### config.mk
export PLATFORM = ihp-sg13g2
export DESIGN_NAME = mem_port_arbiter
export DESIGN_NICKNAME = d
export VERILOG_FILES = /design/src/rtl/mem_port_arbiter.sv
export SDC_FILE = /design/constraint.sdc
export NUM_CORES = 1
export LEC_CHECK = 0
export ABC_AREA = 1
export BUFFER_PORTS_ARGS = -buffer_cell sg13g2_buf_2
export CAP_MARGIN = 0
export CORE_MARGIN = 17
export CORE_UTILIZATION = 32
export DETAILED_ROUTE_END_ITERATION = 10
export HOLD_SLACK_MARGIN = 0.06
export PLACE_DENSITY = 0.89
export SLEW_MARGIN = 0
export SYNTH_ARGS = -nofsm -noshare
export SYNTH_HDL_FRONTEND = slang
export SYNTH_SLANG_ARGS = --single-unit
### constraint.sdc
create_clock -name clk_i -period 1.04 [get_ports clk_i]
set_input_delay 0.104 -clock clk_i [delete_from_list [all_inputs] [get_ports clk_i]]
set_output_delay 0.104 -clock clk_i [all_outputs]
set_load 0.03 [all_outputs]
### src/rtl/mem_port_arbiter.sv
// mem_port_arbiter
// Shares one single-port RAM between the instruction-fetch port (IF) and the
// load/store port (DM). One command is issued per cycle. DM normally wins,
// but IF is guaranteed a slot after STARVE_MAX consecutive DM grants while it
// waits. Read ownership rides alongside the RAM latency in a tag pipeline so
// each read response is steered back to the port that issued it. A fetch
// flush kills every fetch response still in flight.

module mem_port_arbiter #(
    parameter int XLEN       = 32,
    parameter int RD_LAT     = 1,
    parameter int STARVE_MAX = 4
) (
    input  logic            clk_i,
    input  logic            rst_i,

    input  logic            if_req_i,
    input  logic [XLEN-1:0] if_addr_i,
    input  logic            if_flush_i,
    output logic            if_gnt_o,
    output logic            if_rvalid_o,
    output logic [XLEN-1:0] if_rdata_o,

    input  logic            dm_req_i,
    input  logic [XLEN-1:0] dm_addr_i,
    input  logic            dm_wr_en_i,
    input  logic [XLEN-1:0] dm_wr_data_i,
    input  logic [3:0]      dm_byte_en_i,
    output logic            dm_gnt_o,
    output logic            dm_rvalid_o,
    output logic [XLEN-1:0] dm_rdata_o,

    output logic            ram_en_o,
    output logic [XLEN-1:0] ram_addr_o,
    output logic [3:0]      ram_wr_byte_en_o,
    output logic [XLEN-1:0] ram_wr_data_o,
    input  logic [XLEN-1:0] ram_rd_data_i
);

    // Owner encoding carried in the tag pipeline.
    localparam logic OWNER_IF = 1'b0;
    localparam logic OWNER_DM = 1'b1;

    localparam logic [3:0] STARVE_LIMIT = 4'(STARVE_MAX);
    localparam int         LAST         = RD_LAT - 1;

    logic [3:0]        starve_cnt_reg;
    logic [RD_LAT-1:0] tag_valid_reg;
    logic [RD_LAT-1:0] tag_owner_reg;

    logic if_cand;
    logic if_win;
    logic if_gnt;
    logic dm_gnt;
    logic rd_grant;
    logic rd_owner;
    logic last_valid;
    logic last_owner;

    // Grant decision: DM first unless IF has waited STARVE_MAX DM grants.
    // A flush removes IF from contention for the cycle; reset blocks both.
    always_comb begin
        if_cand  = if_req_i && !if_flush_i;
        if_win   = if_cand && (starve_cnt_reg == STARVE_LIMIT);
        dm_gnt   = !rst_i && dm_req_i && !if_win;
        if_gnt   = !rst_i && if_cand && !(dm_req_i && !if_win);
        rd_grant = if_gnt || (dm_gnt && !dm_wr_en_i);
        rd_owner = dm_gnt ? OWNER_DM : OWNER_IF;
    end

    assign if_gnt_o = if_gnt;
    assign dm_gnt_o = dm_gnt;

    // RAM command muxed straight from the winning requester; idle bus is all zero.
    always_comb begin
        ram_en_o         = if_gnt || dm_gnt;
        ram_addr_o       = '0;
        ram_wr_byte_en_o = 4'b0000;
        ram_wr_data_o    = '0;
        if (if_gnt) begin
            ram_addr_o = if_addr_i;
        end else if (dm_gnt) begin
            ram_addr_o = dm_addr_i;
            if (dm_wr_en_i) begin
                ram_wr_byte_en_o = dm_byte_en_i;
                ram_wr_data_o    = dm_wr_data_i;
            end
        end
    end

    // Count DM grants that overtook a waiting IF; any IF grant or IF
    // withdrawal (including a flush cycle) restarts the count.
    always_ff @(posedge clk_i or posedge rst_i) begin
        if (rst_i) begin
            starve_cnt_reg <= 4'd0;
        end else if (if_gnt || !if_cand) begin
            starve_cnt_reg <= 4'd0;
        end else if (dm_gnt && (starve_cnt_reg < STARVE_LIMIT)) begin
            starve_cnt_reg <= starve_cnt_reg + 4'd1;
        end
    end

    // Tag pipeline: one stage per cycle of RAM read latency. Writes enter as
    // bubbles. A flush drops IF-owned entries as they advance.
    generate
        for (genvar gi = 0; gi < RD_LAT; gi++) begin : g_tag
            if (gi == 0) begin : g_head
                // Head stage captures the ownership of this cycle's read grant.
                always_ff @(posedge clk_i or posedge rst_i) begin
                    if (rst_i) begin
                        tag_valid_reg[gi] <= 1'b0;
                        tag_owner_reg[gi] <= OWNER_IF;
                    end else begin
                        tag_valid_reg[gi] <= rd_grant;
                        tag_owner_reg[gi] <= rd_owner;
                    end
                end
            end else begin : g_body
                // Later stages shift forward, squashing fetches on flush.
                always_ff @(posedge clk_i or posedge rst_i) begin
                    if (rst_i) begin
                        tag_valid_reg[gi] <= 1'b0;
                        tag_owner_reg[gi] <= OWNER_IF;
                    end else begin
                        tag_valid_reg[gi] <= tag_valid_reg[gi-1] &&
                            !(if_flush_i && (tag_owner_reg[gi-1] == OWNER_IF));
                        tag_owner_reg[gi] <= tag_owner_reg[gi-1];
                    end
                end
            end
        end
    endgenerate

    // Response steering from the last stage; a flush also hides a fetch
    // response that is arriving in the flush cycle itself.
    always_comb begin
        last_valid  = tag_valid_reg[LAST];
        last_owner  = tag_owner_reg[LAST];
        if_rvalid_o = last_valid && (last_owner == OWNER_IF) && !if_flush_i;
        dm_rvalid_o = last_valid && (last_owner == OWNER_DM);
        if_rdata_o  = if_rvalid_o ? ram_rd_data_i : '0;
        dm_rdata_o  = dm_rvalid_o ? ram_rd_data_i : '0;
    end

endmodule

== Word-level counts from Yosys, hierarchy flattened ==
Cells that the tools add are included.
Storage, ports and cells
  output and inout port bits: 137
  bits in registers: 6
  input port bits: 138
Operators by class
  order comparisons: 1
  equal/unequal tests: 1
  muxes and demuxes: 13
  add/subtract/negate cells: 1
  bitwise operators: 1
  reductions and logical operators: 22
Operators by type and width (number)
  two-way mux 32 bit: 7
  two-way mux 4 bit: 5
  logical AND 1 bit: 12
  logical NOT 1 bit: 6
  adder 4 x 1 -> 4 bit, second input constant: 1
  equality test 4 x 3 -> 1 bit, second input constant: 1
  less-than comparator 4 x 3 -> 1 bit, second input constant: 1
  logical OR 1 bit: 3
  nonzero test 2 bit: 1
  two-way mux 1 bit: 1
  NOT 1 bit: 1

== Depth between registers and ports, before layout ==
Gate-level depths: netlist (run 1).
  depth in word-level cells: 9
  mapped depth: 9
  mapped depth without buffers: 8

== Least setup slack after synthesis (run 1) ==
No wires, ideal clock.
  path kind: register -> output
  from: register starve_cnt_reg[2]
  to: output port ram_addr_o[10]
  data required time: 0.936 ns
  path slack: 0.026 ns
  path buffers: 2
  arrival: 0.910 ns
  cell stages (with the launch flop): 9
  cell sequence: dfrbpq_1 inv_4 nor2_2 nand3_1 nand2_2 nand2_2 buf_8 buf_8 o21ai_1
Between the ends
  word-level cells in the longest chain between the ends: 7
  elaborated cells between the ends (all ways): 9
  classes of those cells: 1 x eq/ne; 2 x mux; 6 x reduce/logical
Ends and longest elaborated chain
  start: declaration: RTL line 47  | logic [3:0] starve_cnt_reg;
  start signal: assignment: RTL line 99  | starve_cnt_reg <= starve_cnt_reg + 4'd1;
  equality test 4 x 3 -> 1 bit *: RTL line 64  | if_win = if_cand && (starve_cnt_reg == STARVE_LIMIT);
  logical AND 1 bit *: RTL line 64
  logical NOT 1 bit *: RTL line 65, 66
  logical AND 1 bit: RTL line 66  | if_gnt = !rst_i && if_cand && !(dm_req_i && !if_win);
  logical NOT 1 bit: RTL line 66
  logical AND 1 bit: RTL line 66
  two-way mux 32 bit *: RTL line 80  | if (if_gnt) begin
  end: declaration: RTL line 34  | output logic [XLEN-1:0] ram_addr_o,
Mark *: on every way between the ends. The rest lies on a longest branch, timed or not.

== Final worst setup path (run 1) ==
  from: register starve_cnt_reg[1]
  to: output port ram_addr_o[17]
Same word-level chain as after synthesis.

==> results.json, run 1 <==
{
  "status": "finished with violations",
  "failed_checks": "setup timing",
  "min_period_over_period_pct": 124,
  "h-tree-depth": 1,
  "antenna_found_initial": 0,
  "drcViolationCount": 0,
  "leakagePower_nw": 183,
  "final_util_pct": 82.1,
  "slew_violations": 0,
  "synth.top_cell.area_share_pct": 18.4,
  "setup-violations-final": 70,
  "clk_pin_slew_worst_paths_ps": 30,
  "ys_warn_count": 1,
  "dieWidth_um": 125,
  "area_delta_synth_final_pct": 144,
  "synthesis.area_sq_mm": 0.00264,
  "largest_reg_flops": 4,
  "initialDrtViolationCount": 292,
  "clock_latency_ps": 160,
  "synth_area_leaders": "nor2_1 (18%), inv_1 (15%), o21ai_1 (11%)",
  "gp_congestion": 0.630,
  "finalClockSkew_ps": 2.55,
  "grt.busiest_layer": "Metal2",
  "wire_per_inst_um": 29.3,
  "cts_buffers": 3,
  "syn_nets": 428,
  "num_tap_cells": 0,
  "vias": 3144,
  "track_usage_pct": 12.8,
  "worstMarginPinSlew_ps": 170,
  "fp-row-count": 23,
  "grtUsagemetal4_pct": 0.336,
  "grt_overflow_total": 0,
  "fillerInstances": 288,
  "vias_per_cell": 5.20,
  "final_area_sq_mm": 0.00644,
  "ys_seq_elements": 6,
  "setup_slack_ps": -249,
  "grt_pass1_wl_um": 21500,
  "nets": 745,
  "antenna_cells": 0,
  "peakVddDrop_mv": 2.62,
  "power_per_cell_area_mw_per_mm2": 205,
  "ctsHoldBuffers": 0,
  "wirelength_um": 17700,
  "cp.arrival_ps": 1180,
  "coreArea_sq_mm": 0.00785,
  "initial_core_util_pct": 33.7,
  "synth_cell_types": 18,
  "grt_pass1_vias": 2713,
  "cts_buffer_depth": 2,
  "period_needed_ps": 1290,
  "first_pass_iters": 5,
  "end_kind": "primary output",
  "critPathRequiredTime_ps": 940,
  "io_buffers": 274,
  "critPathMaxStageDelay_ps": 180,
  "placed_cell_area_sq_mm": 0.00519,
  "path_max_fanout": 6,
  "die_area_sq_mm": 0.0156,
  "pre_cts_slack_ps": -15.6,
  "layout-drive-gt1-share_pct": 61.8,
  "syn_area_per_cell_sq_um": 9.11,
  "use_metal2_pct": 33.4,
  "synth_top_cell_by_area": "nor2_1",
  "path_cells": "nor2_2 > nand3_1 > nand2_2 > nand2_2 > buf_8 > buf_8 > o21ai_1 > buf_2",
  "ant_nets": 0,
  "pin_count": 275,
  "clock.fmax_ghz": 0.776,
  "dp_hpwl_um": 12500,
  "syn_inst": 290,
  "seq_area_frac_synth_pct": 11.1,
  "fanout_violations": 0,
  "clock_sinks": 6,
  "start_kind": "flip-flop",
  "root_buffer": "buf_4",
  "grt_max_degree": 9,
  "cts_tree": "built",
  "die_h_um": 125,
  "hold_depth": 2,
  "worstSetupPathType": "reg -> out",
  "critical-path-slowest-cell": "dfrbpq_2",
  "reg2reg_depth": 10,
  "rsz0062_at_grt": "true",
  "max_slew_margin_pct": 93.2,
  "cap_violations": 0,
  "hold_path.class": "in -> reg",
  "hold_viol_final": 0,
  "grtUsagemetal3_pct": 19.2
}
[through the flow]
stage	hold WS (ps)	std cells	total power, mW	setup TNS (ps)
3_5_place_dp	279	583	0.963	-35.5
4_1_cts	111	596	1.19	-10570
3_3_place_gp	277	583	0.949	0
5_1_grt	124	605	1.37	-18370
2_1_floorplan	185	290	0.656	0
6_report	121	605	1.32	-13230
[area by class of cell]
| type | count | area (sq um) | area share, % |
|---|---|---|---|
| multi-input cells | 192 | 1740 | 27.0 |
| flip-flops and latches | 6 | 298 | 4.62 |
| inverters | 73 | 415 | 6.45 |
| clock buffers | 3 | 43.5 | 0.676 |
| repair buffers | 331 | 3950 | 61.3 |
[cell usage after synthesis]
cell,n
inv_1,71
nor2_1,67
nand2_1,38
o21ai_1,33
nor2b_1,27
buf_8,12
nor2b_2,10
buf_1,7
dfrbpq_1,6
nand3_1,4
nor2_2,4
nand2_2,3
a21oi_1,2
inv_4,2
nand2b_1,1
nand3b_1,1
nand4_1,1
nor3_1,1
[critical path: cells and delay by family, from the launching register on]
kind            cells  cell delay [ps]
compound gates      1              130
buf+inv             3              350
flops               1              180
simple gates        4              360
[metal layers]
layer	part of all wire (%)	vias up	wire, um
Metal5	0.14	-	25
Metal4	7.8	6	1380
Metal3	41	197	7260
Metal1	-	1466	-
Metal2	51	1475	9050
[layout by cell type (no fill, tap or decap), types with 3 or more instances in the layout]
cell type and count:
buf_1 20, nor2_1 64, buf_4 18, nor2b_1 6
inv_4 3, nor2b_2 31, nand2_2 16, nor2_2 7
o21ai_1 33, dfrbpq_1 4, nand3_1 4, buf_16 6
buf_2 243, buf_8 47, nand2_1 25, inv_1 69
[final timing paths]
| check | slack (ps) | endpoint | from |
|---|---|---|---|
| max | -250 | ram_addr_o[17] | starve_cnt_reg[1] |
| min | 120 | last_valid | dm_wr_en_i |
| max reg2reg | 30 | last_valid | starve_cnt_reg[2] |
| min reg2reg | 360 | starve_cnt_reg[3] | starve_cnt_reg[3] |
| max in group asynchronous | 660 | starve_cnt_reg[3] | rst_i |
| min in group asynchronous | 360 | starve_cnt_reg[2] | rst_i |
[timing repair]
| action | 4_1_cts | 5_1_grt |
|---|---|---|
| endpoints found under the setup margin | 71 | 120 |
| pin swaps | 5 | 11 |
| setup buffers | 10 | 10 |
| gates resized for setup | 66 | 99 |
[where the power goes]
group	switching, mW	internal (mW)	total [mW]
combinational	0.409	0.430	0.840
sequential	0.00151	0.319	0.320
clock	0.0538	0.105	0.159
[cells by family (layout without fill, tap and decap cells)]
family / after synthesis / after routing / synth area share [%]
flip-flops: 6 / 6 / 11.1
AND/OR/NAND/NOR: 157 / 157 / 48.8
buffers and inverters: 92 / 407 / 28.1
AO/OA/AOI/OAI: 35 / 35 / 12.0
Note: power is estimated with default switching activity, not from simulation.
==> run 2: changes to the inputs <==
--- a/config.mk
+++ b/config.mk
@@ -13,6 +13,7 @@
 export DETAILED_ROUTE_END_ITERATION = 10
 export HOLD_SLACK_MARGIN = 0.06
 export PLACE_DENSITY = 0.89
+export SKIP_LAST_GASP = 1
 export SLEW_MARGIN = 0
 export SYNTH_ARGS = -nofsm -noshare
 export SYNTH_HDL_FRONTEND = slang
==> results.json, run 2 (synthesis results as in run 1) <==
{
  "hold_viol_final": 0,
  "min_period_over_period_pct": 124,
  "die_area_sq_mm": 0.0156,
  "finalClockSkew_ps": 2.26,
  "r2r_slack_ps": 30,
  "io_buffers": 274,
  "leakagePower_nw": 186,
  "clk_pin_slew_worst_paths_ps": 30,
  "final_area_sq_mm": 0.00631,
  "wl_metal4_um": 1020,
  "dieWidth_um": 125,
  "antenna_cells": 0,
  "crit_family": "buffers and inverters",
  "crit_path_end": "ram_addr_o[15]",
  "fp-row-count": 23,
  "r2r_start": "starve_cnt_reg[2]",
  "clock_latency_ps": 160,
  "tns_ps": -12530,
  "peakVddDrop_mv": 1.85,
  "die_h_um": 125,
  "critical-path-slowest-cell": "dfrbpq_2",
  "reg2reg_depth": 10,
  "start_kind": "flip-flop",
  "worstSetupPathDepth": 9,
  "pin_count": 275,
  "final_common_cell": "buf_2",
  "hold_ws_ps": 115,
  "cp.arrival_ps": 1190,
  "clock_sinks": 6,
  "cap_violations": 0,
  "critPathRequiredTime_ps": 940,
  "grt_pass1_vias": 2716,
  "area_delta_synth_final_pct": 139,
  "initial_core_util_pct": 33.7,
  "antenna_found_initial": 0,
  "fanout_violations": 0,
  "ant_nets": 0,
  "vias_per_cell": 5.21,
  "path_cells": "inv_4 > nor2_2 > nand3_1 > nand2_2 > nand2_2 > buf_8 > buf_8 > o21ai_1 > buf_2",
  "clock.fmax_ghz": 0.776,
  "wire_per_inst_um": 28.7,
  "max_slew_margin_pct": 93.5,
  "num_tap_cells": 0,
  "critPathMaxStageDelay_ps": 200,
  "setup_slack_ps": -249,
  "reg2reg_to": "last_valid",
  "grt_pass1_wl_um": 21300,
  "end_kind": "primary output",
  "initialDrtViolationCount": 352,
  "final_cell_mix": "buf_2 (246), inv_1 (69), nor2_1 (64), buf_8 (45), o21ai_1 (33)",
  "final_util_pct": 80.4,
  "cts_tree": "built",
  "status": "finished with violations",
  "slew_violations": 0,
  "metal2_length_um": 9120,
  "layout-drive-gt1-share_pct": 60.8,
  "rsz0062_at_grt": "true",
  "root_buffer": "buf_4",
  "cp.buffers_inverters": 4,
  "path_max_fanout": 6,
  "gp_congestion": 0.630,
  "power_per_cell_area_mw_per_mm2": 205,
  "h-tree-depth": 1,
  "period_needed_ps": 1290,
  "hold_path.class": "in -> reg",
  "placed_cell_area_sq_mm": 0.00519,
  "drcViolationCount": 0,
  "track_usage_pct": 12.6,
  "setup-violations-final": 70,
  "nets": 744,
  "worstMarginPinSlew_ps": 162,
  "wirelength_um": 17300,
  "metal3_wirelength_um": 7170,
  "dp_hpwl_um": 12500,
  "cts_buffers": 3,
  "coreArea_sq_mm": 0.00785,
  "failed_checks": "setup timing",
  "vias": 3149,
  "grt_overflow_total": 0,
  "first_pass_iters": 4,
  "worstSetupPathType": "reg -> out",
  "pre_cts_slack_ps": -15.6,
  "largest_reg_flops": 4,
  "grt_max_degree": 9,
  "cts_buffer_depth": 2,
  "cp-startpoint": "starve_cnt_reg[2]"
}
run 2: changes by cell type in the layout (fill, tap and decap cells not counted), sizes merged:
cell	previous run	this run
buf	334	333
run 2: cell type report:
type                            count  area (sq um)
Fill cell                         299          1540
Clock buffer                        3          43.5
Timing Repair Buffer              330          3830
Multi-Input combinational cell    192          1720
Inverter                           73           415
Sequential cell                     6           298
run 2: worst min path at each step:
stage          startpoint          to  slack (ps)  cells after the start
6_report       dm_wr_en_i  last_valid         120                      2
5_1_grt        dm_wr_en_i  last_valid         120                      2
4_1_cts        dm_wr_en_i  last_valid         110                      2
3_5_place_dp   dm_wr_en_i  last_valid         280                      2
3_3_place_gp   dm_wr_en_i  last_valid         280                      2
2_1_floorplan  dm_wr_en_i  last_valid         190                      1
run 2: what timing repair did:
action                     CTS  global route
pin swaps                    5            11
setup buffers               10             9
hold buffers                 0             0
resized for setup           63            84
setup endpoints to repair   71           119
run 2: metrics by stage:
stage,power (mW),cells
2_1_floorplan,0.656,290
3_3_place_gp,0.949,583
3_5_place_dp,0.963,583
4_1_cts,1.18,596
5_1_grt,1.35,604
6_report,1.30,604
run 2: where the power goes:
group          internal (mW)  switching, mW  total (mW)
Sequential             0.319        0.00151       0.320
Combinational          0.413          0.403       0.817
Clock                  0.105         0.0534       0.158
run 2: layer usage:
layer	share of wire (%)	up-vias	GRT usage (%)
Metal5	0	-	0
Metal4	5.9	0	0.214
Metal3	41	184	19.1
Metal2	53	1499	32.9
Metal1	-	1466	-
